--- src/rtl/uart_controller_if.sv ---
// uart_controller_if: parallel byte handshake between fabric logic and the UART.
interface uart_controller_if #(parameter int BYTE_W = 8);
  logic [BYTE_W-1:0] TX_DATA;
  logic              TX_LOAD;
  logic              TX_LOAD_OKAY;
  logic [BYTE_W-1:0] RX_DATA;
  logic              RX_DATA_READY;
  modport master (output TX_DATA, TX_LOAD, input TX_LOAD_OKAY, RX_DATA, RX_DATA_READY);
  modport slave (input TX_DATA, TX_LOAD, output TX_LOAD_OKAY, RX_DATA, RX_DATA_READY);
endinterface

--- src/rtl/uart_controller.sv ---
// uart_controller: full-duplex 8N1 UART, independent TX/RX engines sharing one baud divider.
module uart_controller #(
  parameter int SYSCLK_FREQ = 24000000,
  parameter int BAUDRATE    = 500000,
  parameter int BYTE_W      = 8
) (
  input  logic sys_clk,
  input  logic rst,
  input  logic enable,
  input  logic RX_LINE,
  output logic TX_LINE,
  uart_controller_if.slave bus
);
  localparam int DIV = SYSCLK_FREQ / BAUDRATE;
  localparam int CW  = $clog2(DIV);
  localparam int IW  = $clog2(BYTE_W + 1);
  localparam logic [CW-1:0] D = CW'(DIV - 1);
  localparam logic [CW-1:0] H = CW'(DIV / 2 - 1);
  typedef enum logic [1:0] {IDLE, START, DATA, STOP} st_e;
  st_e               tx_st_q, rx_st_q;
  logic [CW-1:0]     tx_cnt_q, rx_cnt_q;
  logic [IW-1:0]     tx_idx_q, rx_idx_q;
  logic [BYTE_W-1:0] tx_sh_q, rx_sh_q, rx_data_q;
  logic              tx_line_q, tx_ok_q, rx_rdy_q;
  logic              rx_s1_q, rx_s2_q, rx_prev_q;
  assign TX_LINE           = tx_line_q;
  assign bus.TX_LOAD_OKAY  = tx_ok_q;
  assign bus.RX_DATA       = rx_data_q;
  assign bus.RX_DATA_READY = rx_rdy_q;
  always_ff @(posedge sys_clk or posedge rst) begin
    if (rst) begin
      tx_st_q   <= IDLE;
      tx_cnt_q  <= '0;
      tx_idx_q  <= '0;
      tx_sh_q   <= '0;
      tx_line_q <= 1'b1;
      tx_ok_q   <= 1'b0;
    end else if (!enable) begin
      tx_st_q   <= IDLE;
      tx_cnt_q  <= '0;
      tx_idx_q  <= '0;
      tx_line_q <= 1'b1;
      tx_ok_q   <= 1'b0;
    end else begin
      unique case (tx_st_q)
        IDLE: begin
          tx_line_q <= 1'b1;
          tx_ok_q   <= 1'b1;
          if (tx_ok_q && bus.TX_LOAD) begin
            tx_sh_q   <= bus.TX_DATA;
            tx_st_q   <= START;
            tx_cnt_q  <= '0;
            tx_line_q <= 1'b0;
            tx_ok_q   <= 1'b0;
          end
        end
        START: begin
          tx_cnt_q <= (tx_cnt_q == D) ? '0 : tx_cnt_q + CW'(1);
          if (tx_cnt_q == D) begin
            tx_st_q   <= DATA;
            tx_idx_q  <= '0;
            tx_line_q <= tx_sh_q[0];
            tx_sh_q   <= tx_sh_q >> 1;
          end
        end
        DATA: begin
          tx_cnt_q <= (tx_cnt_q == D) ? '0 : tx_cnt_q + CW'(1);
          if (tx_cnt_q == D) begin
            tx_idx_q  <= tx_idx_q + IW'(1);
            tx_st_q   <= (tx_idx_q == IW'(BYTE_W - 1)) ? STOP : DATA;
            tx_line_q <= (tx_idx_q == IW'(BYTE_W - 1)) ? 1'b1 : tx_sh_q[0];
            tx_sh_q   <= tx_sh_q >> 1;
          end
        end
        STOP: begin
          tx_cnt_q <= (tx_cnt_q == D) ? '0 : tx_cnt_q + CW'(1);
          if (tx_cnt_q == D) begin
            tx_st_q <= IDLE;
            tx_ok_q <= 1'b1;
          end
        end
      endcase
    end
  end
  // rx_prev_q lags the synchronised line so a start needs a seen-high-then-low transition
  always_ff @(posedge sys_clk or posedge rst) begin
    if (rst) begin
      rx_s1_q   <= 1'b1;
      rx_s2_q   <= 1'b1;
      rx_prev_q <= 1'b1;
      rx_st_q   <= IDLE;
      rx_cnt_q  <= '0;
      rx_idx_q  <= '0;
      rx_sh_q   <= '0;
      rx_data_q <= '0;
      rx_rdy_q  <= 1'b0;
    end else begin
      rx_s1_q   <= RX_LINE;
      rx_s2_q   <= rx_s1_q;
      rx_prev_q <= rx_s2_q;
      rx_rdy_q  <= 1'b0;
      if (!enable) begin
        rx_st_q  <= IDLE;
        rx_cnt_q <= '0;
        rx_idx_q <= '0;
      end else begin
        unique case (rx_st_q)
          IDLE: begin
            rx_cnt_q <= '0;
            if (rx_prev_q && !rx_s2_q) rx_st_q <= START;
          end
          START: begin
            rx_cnt_q <= (rx_cnt_q == H) ? '0 : rx_cnt_q + CW'(1);
            if (rx_cnt_q == H) begin
              rx_idx_q <= '0;
              rx_st_q  <= rx_s2_q ? IDLE : DATA;
            end
          end
          DATA: begin
            rx_cnt_q <= (rx_cnt_q == D) ? '0 : rx_cnt_q + CW'(1);
            if (rx_cnt_q == D) begin
              rx_sh_q  <= {rx_s2_q, rx_sh_q[BYTE_W-1:1]};
              rx_idx_q <= rx_idx_q + IW'(1);
              if (rx_idx_q == IW'(BYTE_W - 1)) rx_st_q <= STOP;
            end
          end
          STOP: begin
            rx_cnt_q <= (rx_cnt_q == D) ? '0 : rx_cnt_q + CW'(1);
            if (rx_cnt_q == D) begin
              rx_st_q <= IDLE;
              if (rx_s2_q) begin
                rx_data_q <= rx_sh_q;
                rx_rdy_q  <= 1'b1;
              end
            end
          end
        endcase
      end
    end
  end
endmodule

--- src/flat_wrapper.sv ---
// flat-port wrapper written by rule: the top's interface ports become plain ports
module uart_controller_flat 
#(
  parameter int SYSCLK_FREQ = 24000000,
  parameter int BAUDRATE    = 500000,
  parameter int BYTE_W      = 8
)
  (sys_clk, rst, enable, RX_LINE, TX_LINE, bus_TX_DATA, bus_TX_LOAD, bus_TX_LOAD_OKAY, bus_RX_DATA, bus_RX_DATA_READY);
  uart_controller_if #(.BYTE_W(BYTE_W)) bus_i ();
  input  logic sys_clk;
  input  logic rst;
  input  logic enable;
  input  logic RX_LINE;
  output logic TX_LINE;
  input wire logic [$bits(bus_i.TX_DATA)-1:0] bus_TX_DATA;
  input wire logic [$bits(bus_i.TX_LOAD)-1:0] bus_TX_LOAD;
  output wire logic [$bits(bus_i.TX_LOAD_OKAY)-1:0] bus_TX_LOAD_OKAY;
  output wire logic [$bits(bus_i.RX_DATA)-1:0] bus_RX_DATA;
  output wire logic [$bits(bus_i.RX_DATA_READY)-1:0] bus_RX_DATA_READY;
  assign bus_i.TX_DATA = bus_TX_DATA;
  assign bus_i.TX_LOAD = bus_TX_LOAD;
  assign bus_TX_LOAD_OKAY = bus_i.TX_LOAD_OKAY;
  assign bus_RX_DATA = bus_i.RX_DATA;
  assign bus_RX_DATA_READY = bus_i.RX_DATA_READY;
  uart_controller #(.SYSCLK_FREQ(SYSCLK_FREQ), .BAUDRATE(BAUDRATE), .BYTE_W(BYTE_W)) u_core (.sys_clk(sys_clk), .rst(rst), .enable(enable), .RX_LINE(RX_LINE), .TX_LINE(TX_LINE), .bus(bus_i));
endmodule
--- config.mk ---
export PLATFORM = asap7
export DESIGN_NAME = uart_controller_flat
export DESIGN_NICKNAME = d
export VERILOG_FILES = /design/src/rtl/uart_controller_if.sv /design/src/rtl/uart_controller.sv /design/src/flat_wrapper.sv
export SDC_FILE = /design/constraint.sdc
export NUM_CORES = 1
export LEC_CHECK = 0
export BUFFER_PORTS_ARGS = -buffer_cell BUFx2_ASAP7_75t_R
export CORE_ASPECT_RATIO = 1.5
export CORE_MARGIN = 1
export CORE_UTILIZATION = 39
export CORNER = TC
export CTS_CLUSTER_DIAMETER = 10
export DETAILED_ROUTE_END_ITERATION = 7
export GPL_TIMING_DRIVEN = 0
export PLACE_DENSITY = 0.68
export SLEW_MARGIN = 20
export SYNTH_ARGS = -nofsm -noshare
export SYNTH_HDL_FRONTEND = slang
export SYNTH_SLANG_ARGS = --single-unit
--- constraint.sdc ---
# times in ps, capacitances in fF
create_clock -name sys_clk -period 590 [get_ports sys_clk]
set_clock_uncertainty 20 [all_clocks]
set_input_delay 29.5 -clock sys_clk [delete_from_list [all_inputs] [get_ports sys_clk]]
set_output_delay 29.5 -clock sys_clk [all_outputs]
set_load 1 [all_outputs]
* After elaboration in Yosys (flattened, before gate mapping)
Cells that the tools add are included.
** Word-level totals
- Flip-flop bits (word level) :: 54
- Logic and storage cells :: 110
** Cells by class
- Add/subtract/negate cells :: 4
- Equal/unequal tests :: 26
- Mux-type cells :: 47
- Reduce and logical (&&, ||, !) cells :: 18
** Operators with widths (count)
- $mux 6 :: 6
- $ne 3x2->1 const B :: 9
- $mux 2 :: 12
- $mux 4 :: 6
- $pmux 6 s3 :: 1
- $mux 8 :: 2
- $pmux 2 s4 :: 2
- $pmux 4 s2 :: 2
- $pmux 8 s2 :: 1
- $add 6x1->6 const B :: 2
- $eq 6x6->1 const B :: 2
- $mux 1 :: 12
- $pmux 6 s2 :: 1
- $reduce_and 3->1 :: 4
- $reduce_and 4->1 :: 3
- $ne 3x1->1 const B :: 3
- $add 4x1->4 const B :: 2
- $eq 2x2->1 const B :: 4
- $eq 4x3->1 const B :: 2
- $eq 6x5->1 const B :: 1
- $reduce_and 5->1 :: 1
- $eq 2x1->1 const B :: 2
- $logic_not 2->1 :: 2
- $ne 2x1->1 const B :: 2
- 9 further kinds :: 11

* Logic depth before layout (Yosys ltp)
Gate-level depths: netlist (run 1).
- Depth after elaboration :: 5
- Gate-level depth with buffers :: 8

* Worst setup path before layout (run 1)
No wires, ideal clock.
- Path type :: register to register
- Start :: register u_core.rx_cnt_q[0]
- End :: register u_core.rx_data_q[1], in the netlist u_core.bus.RX_DATA[1]
- Library setup time :: 24.7 ps
- Arrival :: 279.5 ps
- Required time :: 545.3 ps
- Slack :: 265.7 ps
- Cell stages (with the launch flop) :: 7
- Path through :: DFFASRHQNx1 OR4x1 OR3x2 OR5x1 BUFx3 AND2x2 AOI21x1
** On the way
- Word-level cells in the longest chain between the ends :: 2
** Ends and longest elaborated chain
- start, declared :: line uart_controller.sv:21 : logic [CW-1:0] tx_cnt_q, rx_cnt_q;
- start signal, assigned :: line uart_controller.sv:113 : rx_cnt_q <= (rx_cnt_q == H) ? '0 : rx_cnt_q + CW'(1);
- start signal, assigned :: line uart_controller.sv:120 : rx_cnt_q <= (rx_cnt_q == D) ? '0 : rx_cnt_q + CW'(1);
- start signal, assigned :: line uart_controller.sv:128 : rx_cnt_q <= (rx_cnt_q == D) ? '0 : rx_cnt_q + CW'(1);
- $eq 6x6->1 :: line uart_controller.sv:129 : if (rx_cnt_q == D) begin
- $reduce_and 4->1 (no source line)
- end signal, assigned :: line uart_controller.sv:132 : rx_data_q <= rx_sh_q;
- end, declared :: line uart_controller.sv:23 : logic [BYTE_W-1:0] tx_sh_q, rx_sh_q, rx_data_q;
No other way between the ends.
A chain may end at the register's enable or synchronous reset.

* Worst setup path after layout (run 1)
- Start :: register u_core.rx_cnt_q[0]
- End :: register u_core.rx_data_q[6], in the netlist u_core.bus.RX_DATA[6]
The elaborated chain is that of the path after synthesis.

==> results by group, run 1 <==
Run status
  • Status: complete, no violations

Route
  • Post-Route WL: 665 um
  • DRT iter0 DRCs: 51
  • DRC: 0
  • Antenna viol nets, final: 0
  • Routed vias/inst: 5.87
  • Drt wl/cell: 1.41 um
  • Drt first pass iters: 3
  • Total number of vias: 2778

Placement
  • Final GP Congestion: 0.520
  • DPL Wire Length: 495 um
  • Input/output buffers: 22
  • Placed cell area: 47.4 um^2

Synthesis
  • Syn Inst Count: 278
  • Post-synth ARST share: 1.00
  • Synthesized area: 40.3 um^2
  • Synth top area share: 0.508
  • XOR/XNOR share of the synthesized area: 0.0119
  • Synth area leader: DFFASRHQNx1
  • Compound-Gate Fraction of Synth Area: 0.199
  • Ranking of synthesized cells by area: DFFASRHQNx1, AND2x2, AO21x1, AOI21x1, INVx1
  • Adder-Cell Fraction of Synth Area: 0.00326
  • Syn avg cell area: 0.145 um^2
  • Distinct cells, synth: 28
  • #FFs+latches synth: 54
  • Most used DFF post-synth: DFFASRHQNx1
  • Largest family of logic cells by synthesized area: simple AND/OR/NAND/NOR gates
  • Total number of yosys warnings: 1
  • Post-synthesis sequential area ratio: 0.508
  • Simple-gate area share of the yosys netlist: 0.212

Floorplanning
  • Die X: 10.3 um
  • I/O pin count: 24
  • Core area: 100 um^2
  • Initial core utilization: 0.401
  • Std cell rows: 45
  • Die Height: 14.4 um
  • DIE AREA: 149 um^2

STA
  • Setup TNS: 0 ps
  • Final hold vios: 0
  • Fin crit share: 0.587
  • Worst Tran Pin Value: 56.5 ps
  • Fin crit period: 346 ps
  • Max Freq: 2890 MHz
  • Max Slew Vio Count: 0
  • RSZ-0062 raised after global routing: no
  • Slew margin rel.: 0.824
  • Endpoints failing setup: 0

Clock tree
  • Clk Latency, worst-skew pair: 59 ps
  • Total CTS buffers: 5
  • Max Buffers Root-to-Sink: 2
  • Clock-pin slew on the worst setup and hold paths: 29 ps
  • CTS root buf: BUFx4
  • Sink Count: 54
  • PostCTS Resize Cnt: 0
  • CTS tree: built
  • CTS H-Tree Depth: 2

Setup path
  • Crit-path slowest cell: DFFASRHQNx1
  • Count of buffer and inverter cells on the critical path: 1
  • Critical Path AT: 367 ps
  • Worst path max stage delay: 81 ps
  • Crit path max fanout: 9
  • Top delay family on crit path: simple AND/OR/NAND/NOR gates
  • Crit-path cells: OR4x1 > OR3x2 > OR5x1 > BUFx3 > AND2x2 > AOI21x1
  • Critical path class: flop to flop
  • CP Capture Type: flop
  • Critical Path RT: 611 ps
  • CP startpoint kind: flop

Global route
  • Vias in the first global route: 2616
  • Largest net degree at the start of global routing: 26
  • First-pass GRT wire length: 1140 um
  • GRT Overall Usage: 0.0564
  • Grt ovf: 0

Finish
  • Nets: 395
  • Area Overhead vs Synth: 23.7%
  • # diodes: 0
  • Design Area, Final: 49.9 um^2
  • Layout cell share with drive strength beyond 1: 0.311

Hold path
  • Hold crit path type: input port to flop

Power
  • Worst vdd ir: 1.24 mV
  • Leak: 36.4 nW
  • Power density cells: 3750 mW/mm^2

Job
  • Max-Cap Viols: 0
-- worst paths after layout --
kind	slack, ps	startpoint	depth (start not counted)	end
min in group asynchronous	19	rst	6	u_core.TX_LINE
max in group asynchronous	465	rst	7	u_core.rx_s1_q
worst min-delay path	3	enable	4	u_core.bus.TX_LOAD_OKAY
worst max-delay path	244	u_core.rx_cnt_q[0]	6	u_core.bus.RX_DATA[6]
worst max register to register	244	u_core.rx_cnt_q[0]	6	u_core.bus.RX_DATA[6]
worst min register to register	25	u_core.rx_s1_q	1	u_core.rx_s2_q
-- report_power, final --
group          switching, mW  internal (mW)
Clock                 0.0341         0.0303
Sequential           0.00473         0.0856
Combinational         0.0160         0.0161
Total                 0.0548          0.132
-- registers in the layout, summed over array words and instances (netlist names), 4 cells and up --
signal              cells
u_core.tx_cnt_q         6
u_core.rx_idx_q         4
u_core.rx_cnt_q         6
u_core.tx_idx_q         4
u_core.rx_sh_q          8
u_core.bus.RX_DATA      8
u_core.tx_sh_q          8
-- synth_stat cells (all sizes together) (2+ instances only) --
cell / instances
XOR2: 2
AND2: 26
OAI21: 5
NOR3: 2
OR4: 3
AND4: 6
NOR2: 12
NAND2: 16
INV: 39
AND3: 11
AO21: 25
OR3: 14
AO32: 3
OA211: 5
OA21: 15
DFFASRHQN: 54
BUF: 11
AO221: 5
OR2: 3
AOI21: 16
-- through the flow --
| step | power [mW] | cells | hold slack [ps] | utilization | worst slack, ps |
|---|---|---|---|---|---|
| finish | 0.187 | 473 | 2.71 | 0.497 | 244 |
| CTS | 0.188 | 472 | 1.41 | 0.496 | 244 |
| detailed placement | 0.123 | 445 | 15.0 | 0.472 | 245 |
| floorplan | 0.117 | 331 | -0.876 | - | 266 |
| global route | 0.194 | 473 | 1.59 | 0.497 | 235 |
| global placement | 0.121 | 443 | 15.0 | 0.467 | 248 |
-- final cells by class --
| class | instances | area [um^2] |
|---|---|---|
| multi-input combinational | 173 | 17.2 |
| fill | 530 | 50.5 |
| tap | 90 | 2.62 |
| clock buffer | 7 | 0.919 |
| inverter | 39 | 1.76 |
| buffer | 11 | 0.875 |
| timing repair buffer | 44 | 3.62 |
| clock inverter | 1 | 0.0729 |
| sequential | 54 | 20.5 |
| tie | 54 | 2.36 |
-- tightest hold or removal path: stages --
cell     delay, ps
BUFx2           15
BUFx2           24
INVx1           19
AOI21x1         11
-- logic make-up (layout without fill, tap and decap cells) --
group                    Yosys count  after routing
buffers and inverters             50            102
adder cells (fa/ha/maj)            1              1
AO/OA/AOI/OAI                     75             75
XOR/XNOR                           3              3
flip-flops                        54             54
AND/OR/NAND/NOR                   94             94
other                              1             54
-- placed cells by master, fill, tap and decap left out, drive strengths merged --
cell type  netlist  layout
MAJ              1       1
AND3            11      11
NOR3             2       2
BUF             11      62
AO221            5       5
AO32             3       3
AND2            26      26
XOR2             2       2
OA21            15      15
OA211            5       5
OR5              1       1
OR3             14      14
OR2              3       3
NOR2            12      12
AND4             6       6
NAND2           16      16
AOI211           1       1
DFFASRHQN       54      54
INV             39      40
XNOR2            1       1
AO21            25      25
TIEHI            1      54
OAI21            5       5
AOI21           16      16
OR4              3       3
-- layer usage --
metal,global-route usage,up-vias,wire [um]
M2,0.117,1568,249
M3,0.121,106,354
M1,-,1082,-
M7,0,-,0
M5,0.0207,0,27
M4,0.0155,22,34
M6,0,0,0
-- timing repair --
item,CTS,global route
hold buffers,19,1
setup buffers,0,0
endpoints found under the hold margin,30,1
Power figures use the tool's default switching activity.
==> inputs of run 2 (changes only) <==
ABC_AREA = 1   (was unset)
clock period = 320 ps   (was 590 ps; I/O delays follow)
==> run 2 against run 1 <==
  * Fmax is 14% higher
  * First-iteration DRC count is 43% lower
  * Final cell count is 11% higher
  * Routed wire length is 9.3% higher
  * Clock-buffer cell count shrank 1
  * Power grew to 3.5 times the previous value
  * Sequential power up 140%
  * Sequential share of layout area down 3.6 points
  * Hold slack lost 0.69 ps
  * Critical endpoint is now u_core.tx_sh_q[4]
==> results by group, run 2 <==
Synthesis
  • Syn Inst Count: 319 (was 278)
  • Adder-Cell Fraction of Synth Area: 0 (was 0.00326)
  • #FFs+latches synth: 54 (unchanged)
  • Synth area leader: DFFASRHQNx1 (unchanged)
  • Most used DFF post-synth: DFFASRHQNx1 (unchanged)
  • Synth top area share: 0.460 (was 0.508)
  • Synth top cells by count: DFFASRHQNx1, INVx1, NOR2x1, AO21x1, OAI21x1 (was DFFASRHQNx1, INVx1, AND2x2, AO21x1)
  • Distinct cells, synth: 30 (was 28)
  • Post-synthesis sequential area ratio: 0.460 (was 0.508)
  • Total number of yosys warnings: 1 (unchanged)
  • Simple-gate area share of the yosys netlist: 0.250 (was 0.212)
  • Post-synth ARST share: 1.00 (unchanged)
  • XOR/XNOR share of the synthesized area: 0.0252 (was 0.0119)
  • Ranking of synthesized cells by area: DFFASRHQNx1, NOR2x1, AO21x1, OAI21x1, INVx1 (was DFFASRHQNx1, AND2x2, AO21x1, AOI21x1, INVx1)
  • Syn avg cell area: 0.140 um^2 (was 0.145 um^2)
  • Synthesized area: 44.5 um^2 (was 40.3 um^2)
  • Compound-Gate Fraction of Synth Area: 0.185 (was 0.199)
  • Largest family of logic cells by synthesized area: simple AND/OR/NAND/NOR gates (unchanged)

Setup path
  • Critical Path Start: u_core.tx_cnt_q[0] (was u_core.rx_cnt_q[0])
  • Crit path depth: 6 (unchanged)
  • Crit-path cells: NOR2x2 > NAND3x1 > OAI21x1 > NAND3x2 > NOR2x1 > NOR2x1 (was OR4x1 > OR3x2 > OR5x1 > BUFx3 > AND2x2 > AOI21x1)
  • Worst path max stage delay: 82 ps (was 81 ps)
  • Count of buffer and inverter cells on the critical path: 0 (was 1)
  • CP Capture Type: flop (unchanged)
  • Worst r2r path cells: 6 (unchanged)
  • Critical Path RT: 343 ps (was 611 ps)
  • Critical Path AT: 326 ps (was 367 ps)
  • Critical path class: flop to flop (unchanged)
  • Most used cell, CP: NOR2x1
  • Top delay family on crit path: simple AND/OR/NAND/NOR gates (unchanged)
  • CP startpoint kind: flop (unchanged)
  • Crit path max fanout: 8 (was 9)
  • Worst r2r src: u_core.tx_cnt_q[0] (was u_core.rx_cnt_q[0])
  • Crit-path slowest cell: DFFASRHQNx1 (unchanged)

Placement
  • Dpl cells: 492 (was 445)
  • Input/output buffers: 22 (unchanged)
  • Dpl ws: 21.6 ps (was 245 ps)
  • Final GP Congestion: 0.506 (was 0.520)
  • Placed cell area: 51.8 um^2 (was 47.4 um^2)
  • DPL Wire Length: 566 um (was 495 um)

Global route
  • Vias in the first global route: 2888 (was 2616)
  • First-pass GRT wire length: 1270 um (was 1140 um)
  • Grt ovf: 0 (unchanged)
  • Largest net degree at the start of global routing: 21 (was 26)
  • GRT Overall Usage: 0.0601 (was 0.0564)

Power
  • Power density cells: 11900 mW/mm^2 (was 3750 mW/mm^2)
  • Total power: 650 uW (was 187 uW)
  • Leak: 38.0 nW (was 36.4 nW)
  • Worst vdd ir: 3.21 mV (was 1.24 mV)

Finish
  • Post-route insts no fill: 527 (was 473)
  • Design Area, Final: 54.7 um^2 (was 49.9 um^2)
  • Multi-input gate area: 20.5 um^2 (was 17.2 um^2)
  • Nets: 443 (was 395)
  • Layout cell share with drive strength beyond 1: 0.241 (was 0.311)
  • Core Util, Final: 0.485 (was 0.497)
  • Area Overhead vs Synth: 22.7% (was 23.7%)
  • Most frequent cells in the layout: DFFASRHQNx1, TIEHIx1, INVx1 (was DFFASRHQNx1, TIEHIx1, BUFx2)
  • Fillers: 596 (was 530)
  • Reg area: 20.5 um^2 (unchanged)
  • # diodes: 0 (unchanged)

Hold path
  • Hold wc startpoint: bus_TX_DATA[6] (was enable)
  • Hold crit path type: input port to flop (unchanged)
  • Hold Path Depth: 6 (was 4)

Clock tree
  • Sink Count: 54 (unchanged)
  • CTS H-Tree Depth: 2 (unchanged)
  • Clk Latency, worst-skew pair: 60 ps (was 59 ps)
  • Total CTS buffers: 5 (unchanged)
  • CTS tree: built (unchanged)
  • Clock-pin slew on the worst setup and hold paths: 31 ps (was 29 ps)
  • CTS root buf: BUFx4 (unchanged)
  • PostCTS Resize Cnt: 0 (unchanged)
  • Max Buffers Root-to-Sink: 2 (unchanged)

Route
  • Drt wl/cell: 1.38 um (was 1.41 um)
  • DRT iter0 DRCs: 29 (was 51)
  • Drt first pass iters: 2 (was 3)
  • Routed vias/inst: 5.53 (was 5.87)
  • Antenna viol nets, final: 0 (unchanged)
  • Routed wl M4: 44 um (was 34 um)
  • Total number of vias: 2912 (was 2778)
  • M3 Wirelength: 432 um (was 354 um)
  • Post-Route WL: 727 um (was 665 um)
  • DRC: 0 (unchanged)
  • DRT M2 WL: 238 um (was 249 um)

Floorplanning
  • I/O pin count: 24 (unchanged)
  • Die Height: 15.1 um (was 14.4 um)
  • Die X: 10.7 um (was 10.3 um)
  • Core area: 113 um^2 (was 100 um^2)
  • DIE AREA: 162 um^2 (was 149 um^2)
  • Std cell rows: 48 (was 45)
  • Initial core utilization: 0.395 (was 0.401)

STA
  • Worst Tran Pin Value: 93.9 ps (was 56.5 ps)
  • Endpoints failing setup: 0 (unchanged)
  • Post-route worst setup slack: 16.9 ps (was 244 ps)
  • Final hold vios: 0 (unchanged)
  • Max Freq: 3300 MHz (was 2890 MHz)
  • RSZ-0062 raised after global routing: no (unchanged)
  • Max Slew Vio Count: 0 (unchanged)
  • WHS: 2.01 ps (was 2.71 ps)
  • Slew margin rel.: 0.707 (was 0.824)
  • Fin crit period: 303 ps (was 346 ps)
  • Setup TNS: 0 ps (unchanged)
  • Fin crit share: 0.947 (was 0.587)

Job
  • Max-Cap Viols: 0 (unchanged)

Run status
  • Status: complete, no violations (unchanged)
## run 2: power by group
part | switching, mW | internal [mW]
combinational | 0.200 | 0.121
sequential | 0.0249 | 0.194
clock | 0.0671 | 0.0431
## run 2: final timing paths
| kind | endpoint | slack [ps] |
|---|---|---|
| setup / recovery | u_core.tx_sh_q[4] | 17 |
| hold / removal | u_core.tx_sh_q[6] | 2 |
| setup reg to reg | u_core.tx_sh_q[4] | 17 |
| hold reg to reg | u_core.rx_s2_q | 26 |
| max in group asynchronous | u_core.rx_s1_q | 208 |
| min in group asynchronous | u_core.bus.RX_DATA[4] | 6 |
## run 2: cell type report
cell class | count | area share
Clock buffer | 6 | 0.0125
Sequential cell | 54 | 0.374
Tap cell | 96 | 0.0512
Clock inverter | 2 | 0.00373
Multi-Input combinational cell | 201 | 0.375
Inverter | 57 | 0.0480
Buffer | 6 | 0.0168
Tie cell | 54 | 0.0432
Timing Repair Buffer | 51 | 0.0750
## run 2: worst min-delay path, delay by kind of cell
kind	cells	cell delay (ps)
AO/OA/AOI/OAI	1	18
AND/OR/NAND/NOR	3	34
buffers and inverters	2	32
## run 2: per-layer routing
metal / track usage / up-vias / part of all wire
M7: 0 / - / 0
M6: 0 / 0 / 0
M1: - / 1172 / -
M5: 0.0130 / 0 / 0.015
M2: 0.112 / 1624 / 0.33
M3: 0.145 / 102 / 0.59
M4: 0.0167 / 14 / 0.061
## run 2: timing repair
action / 4_1_cts / 5_1_grt
setup endpoints to repair: 0 / 0
hold endpoints to repair: 80 / 1
hold buffers: 26 / 1
setup buffers: 0 / 0
## run 2: cells by family (layout without fill, tap and decap cells)
family	Yosys count	count (layout)
other	1	54
flip-flops	54	54
XOR/XNOR	7	7
AND/OR/NAND/NOR	115	115
buffers and inverters	63	122
AO/OA/AOI/OAI	79	79
==> inputs of run 3 (changes only) <==
RECOVER_POWER = 100   (was unset)
==> run 3 against run 2 <==
  * Via count rose by 0.14%
  * Hold slack about the same
  * Utilization fell by 0.75 points
  * Sequential power about the same
  * Critical path depth did not move
  * Fmax fell by 0.60%
  * Global-route usage did not move
  * Clock power about the same
==> results by group, run 3 (synthesis results as in run 2) <==
Run status
  • Status: complete, no violations (unchanged)

Finish
  • Nets: 443 (unchanged)
  • # diodes: 0 (unchanged)
  • Post-route insts no fill: 527 (unchanged)
  • Commonest non-fill, non-tap cell in the layout: INVx1
  • Design Area, Final: 53.8 um^2 (was 54.7 um^2)
  • Most frequent cells in the layout: INVx1, DFFASRHQNx1, TIEHIx1 (was DFFASRHQNx1, TIEHIx1, INVx1)
  • Layout cell share with drive strength beyond 1: 0.227 (was 0.241)
  • Area Overhead vs Synth: 20.8% (was 22.7%)
  • Core Util, Final: 0.478 (was 0.485)

Power
  • Total power: 645 uW (was 650 uW)
  • Leak: 36.3 nW (was 38.0 nW)
  • Power density cells: 12000 mW/mm^2 (was 11900 mW/mm^2)
  • Worst vdd ir: 3.20 mV (was 3.21 mV)

STA
  • Max Freq: 3280 MHz (was 3300 MHz)
  • Post-route worst setup slack: 15.0 ps (was 16.9 ps)
  • Fin crit share: 0.953 (was 0.947)
  • Slew margin rel.: 0.663 (was 0.707)
  • RSZ-0062 raised after global routing: no (unchanged)
  • Fin crit period: 305 ps (was 303 ps)
  • Final hold vios: 0 (unchanged)
  • Max Slew Vio Count: 0 (unchanged)
  • WHS: 1.98 ps (was 2.01 ps)
  • Setup TNS: 0 ps (unchanged)
  • Endpoints failing setup: 0 (unchanged)
  • Worst Tran Pin Value: 108 ps (was 93.9 ps)

Setup path
  • Worst Setup EP: u_core.rx_sh_q[4] (was u_core.tx_sh_q[4])
  • Worst r2r src: u_core.rx_cnt_q[3] (was u_core.tx_cnt_q[0])
  • Worst r2r path cells: 6 (unchanged)
  • Crit path max fanout: 10 (was 8)
  • R2r setup slk: 15 ps (was 17 ps)
  • Critical Path RT: 343 ps (about the same)
  • Critical Path Start: u_core.rx_cnt_q[3] (was u_core.tx_cnt_q[0])
  • CP startpoint kind: flop (unchanged)
  • Reg2reg end: u_core.rx_sh_q[4] (was u_core.tx_sh_q[4])
  • CP Capture Type: flop (unchanged)
  • Critical path class: flop to flop (unchanged)
  • Critical Path AT: 328 ps (was 326 ps)

Clock tree
  • Sink Count: 54 (unchanged)
  • CTS H-Tree Depth: 2 (unchanged)
  • Max Buffers Root-to-Sink: 2 (unchanged)
  • CTS root buf: BUFx4 (unchanged)
  • Total CTS buffers: 5 (unchanged)
  • Clk Latency, worst-skew pair: 60 ps (about the same)
  • CTS tree: built (unchanged)
  • PostCTS Resize Cnt: 0 (unchanged)
  • Clock-pin slew on the worst setup and hold paths: 31 ps (about the same)

Placement
  • Input/output buffers: 22 (unchanged)
  • Placed cell area: 51.8 um^2 (unchanged)
  • Dpl cells: 492 (unchanged)
  • Final GP Congestion: 0.506 (unchanged)
  • Dpl ws: 21.6 ps (unchanged)
  • DPL Wire Length: 566 um (unchanged)

Route
  • Post-Route WL: 727 um (unchanged)
  • DRC: 0 (unchanged)
  • DRT iter0 DRCs: 28 (was 29)
  • Antenna viol nets, final: 0 (unchanged)
  • Drt first pass iters: 3 (was 2)
  • Drt wl/cell: 1.38 um (unchanged)
  • Routed vias/inst: 5.53 (about the same)
  • Total number of vias: 2916 (was 2912)

Floorplanning
  • Std cell rows: 48 (unchanged)
  • I/O pin count: 24 (unchanged)
  • Initial core utilization: 0.395 (unchanged)
  • DIE AREA: 162 um^2 (unchanged)
  • Core area: 113 um^2 (unchanged)
  • Die Height: 15.1 um (unchanged)
  • Die X: 10.7 um (unchanged)

Global route
  • Vias in the first global route: 2888 (unchanged)
  • Largest net degree at the start of global routing: 21 (unchanged)
  • First-pass GRT wire length: 1270 um (unchanged)
  • GRT Overall Usage: 0.0601 (unchanged)
  • Grt ovf: 0 (unchanged)

Hold path
  • Hold crit path type: input port to flop (unchanged)

Job
  • Max-Cap Viols: 0 (unchanged)
[run 3: changes by cell type in the layout (fill, tap and decap cells not counted), moves of 2 or more]
cell / previous run / this run
INVx2: 2 / 0
BUFx2: 50 / 53
INVx1: 53 / 55
NAND2x2: 4 / 2
BUFx12f: 3 / 0
NAND2x1: 21 / 23
[run 3: how the worst min path moves through the flow]
| stage | to | slack (ps) | start | cells after the start |
|---|---|---|---|---|
| finish | u_core.tx_sh_q[6] | 2 | bus_TX_DATA[6] | 6 |
| global route | u_core.tx_sh_q[6] | 2 | bus_TX_DATA[6] | 6 |
| CTS | u_core.tx_sh_q[5] | 0.1 | bus_TX_DATA[5] | 6 |
| detailed placement | u_core.rx_s1_q | 1 | RX_LINE | 1 |
| global placement | u_core.rx_s1_q | 1 | RX_LINE | 1 |
| floorplan | u_core.rx_s1_q | -14 | RX_LINE | 0 |
[run 3: cell type report]
cell class,count,area (um^2)
clock inverters,2,0.204
repair buffers,51,3.72
fillers,605,58.9
multi-input cells,201,20.3
well taps,96,2.80
clock buffers,6,0.685
tie cells,54,2.36
inverters,57,2.60
flip-flops and latches,54,20.5
plain buffers,6,0.729
[run 3: worst max-delay path, cell delays in order, from the launching register on]
cell         delay (ps)
DFFASRHQNx1          79
NOR2x1               30
NAND2x2              23
NOR2x2               17
NAND2x1              52
BUFx6f               39
AO21x1               22
[run 3: repair_timing]
action,CTS,global route
hold buffers,26,1
setup buffers,0,0
hold endpoints to repair,80,1
[run 3: where the power goes]
group	leakage [nW]	switching, mW	internal, mW
registers	8.77	0.0245	0.194
clock network	1.09	0.0668	0.0431
logic	26.4	0.198	0.118
[run 3: metal layers]
layer / wire (um) / vias up / global-route usage
M6: 0 / 0 / 0
M7: 0 / - / 0
M1: - / 1172 / -
M5: 11 / 0 / 0.0130
M3: 429 / 99 / 0.145
M4: 43 / 14 / 0.0167
M2: 242 / 1631 / 0.112
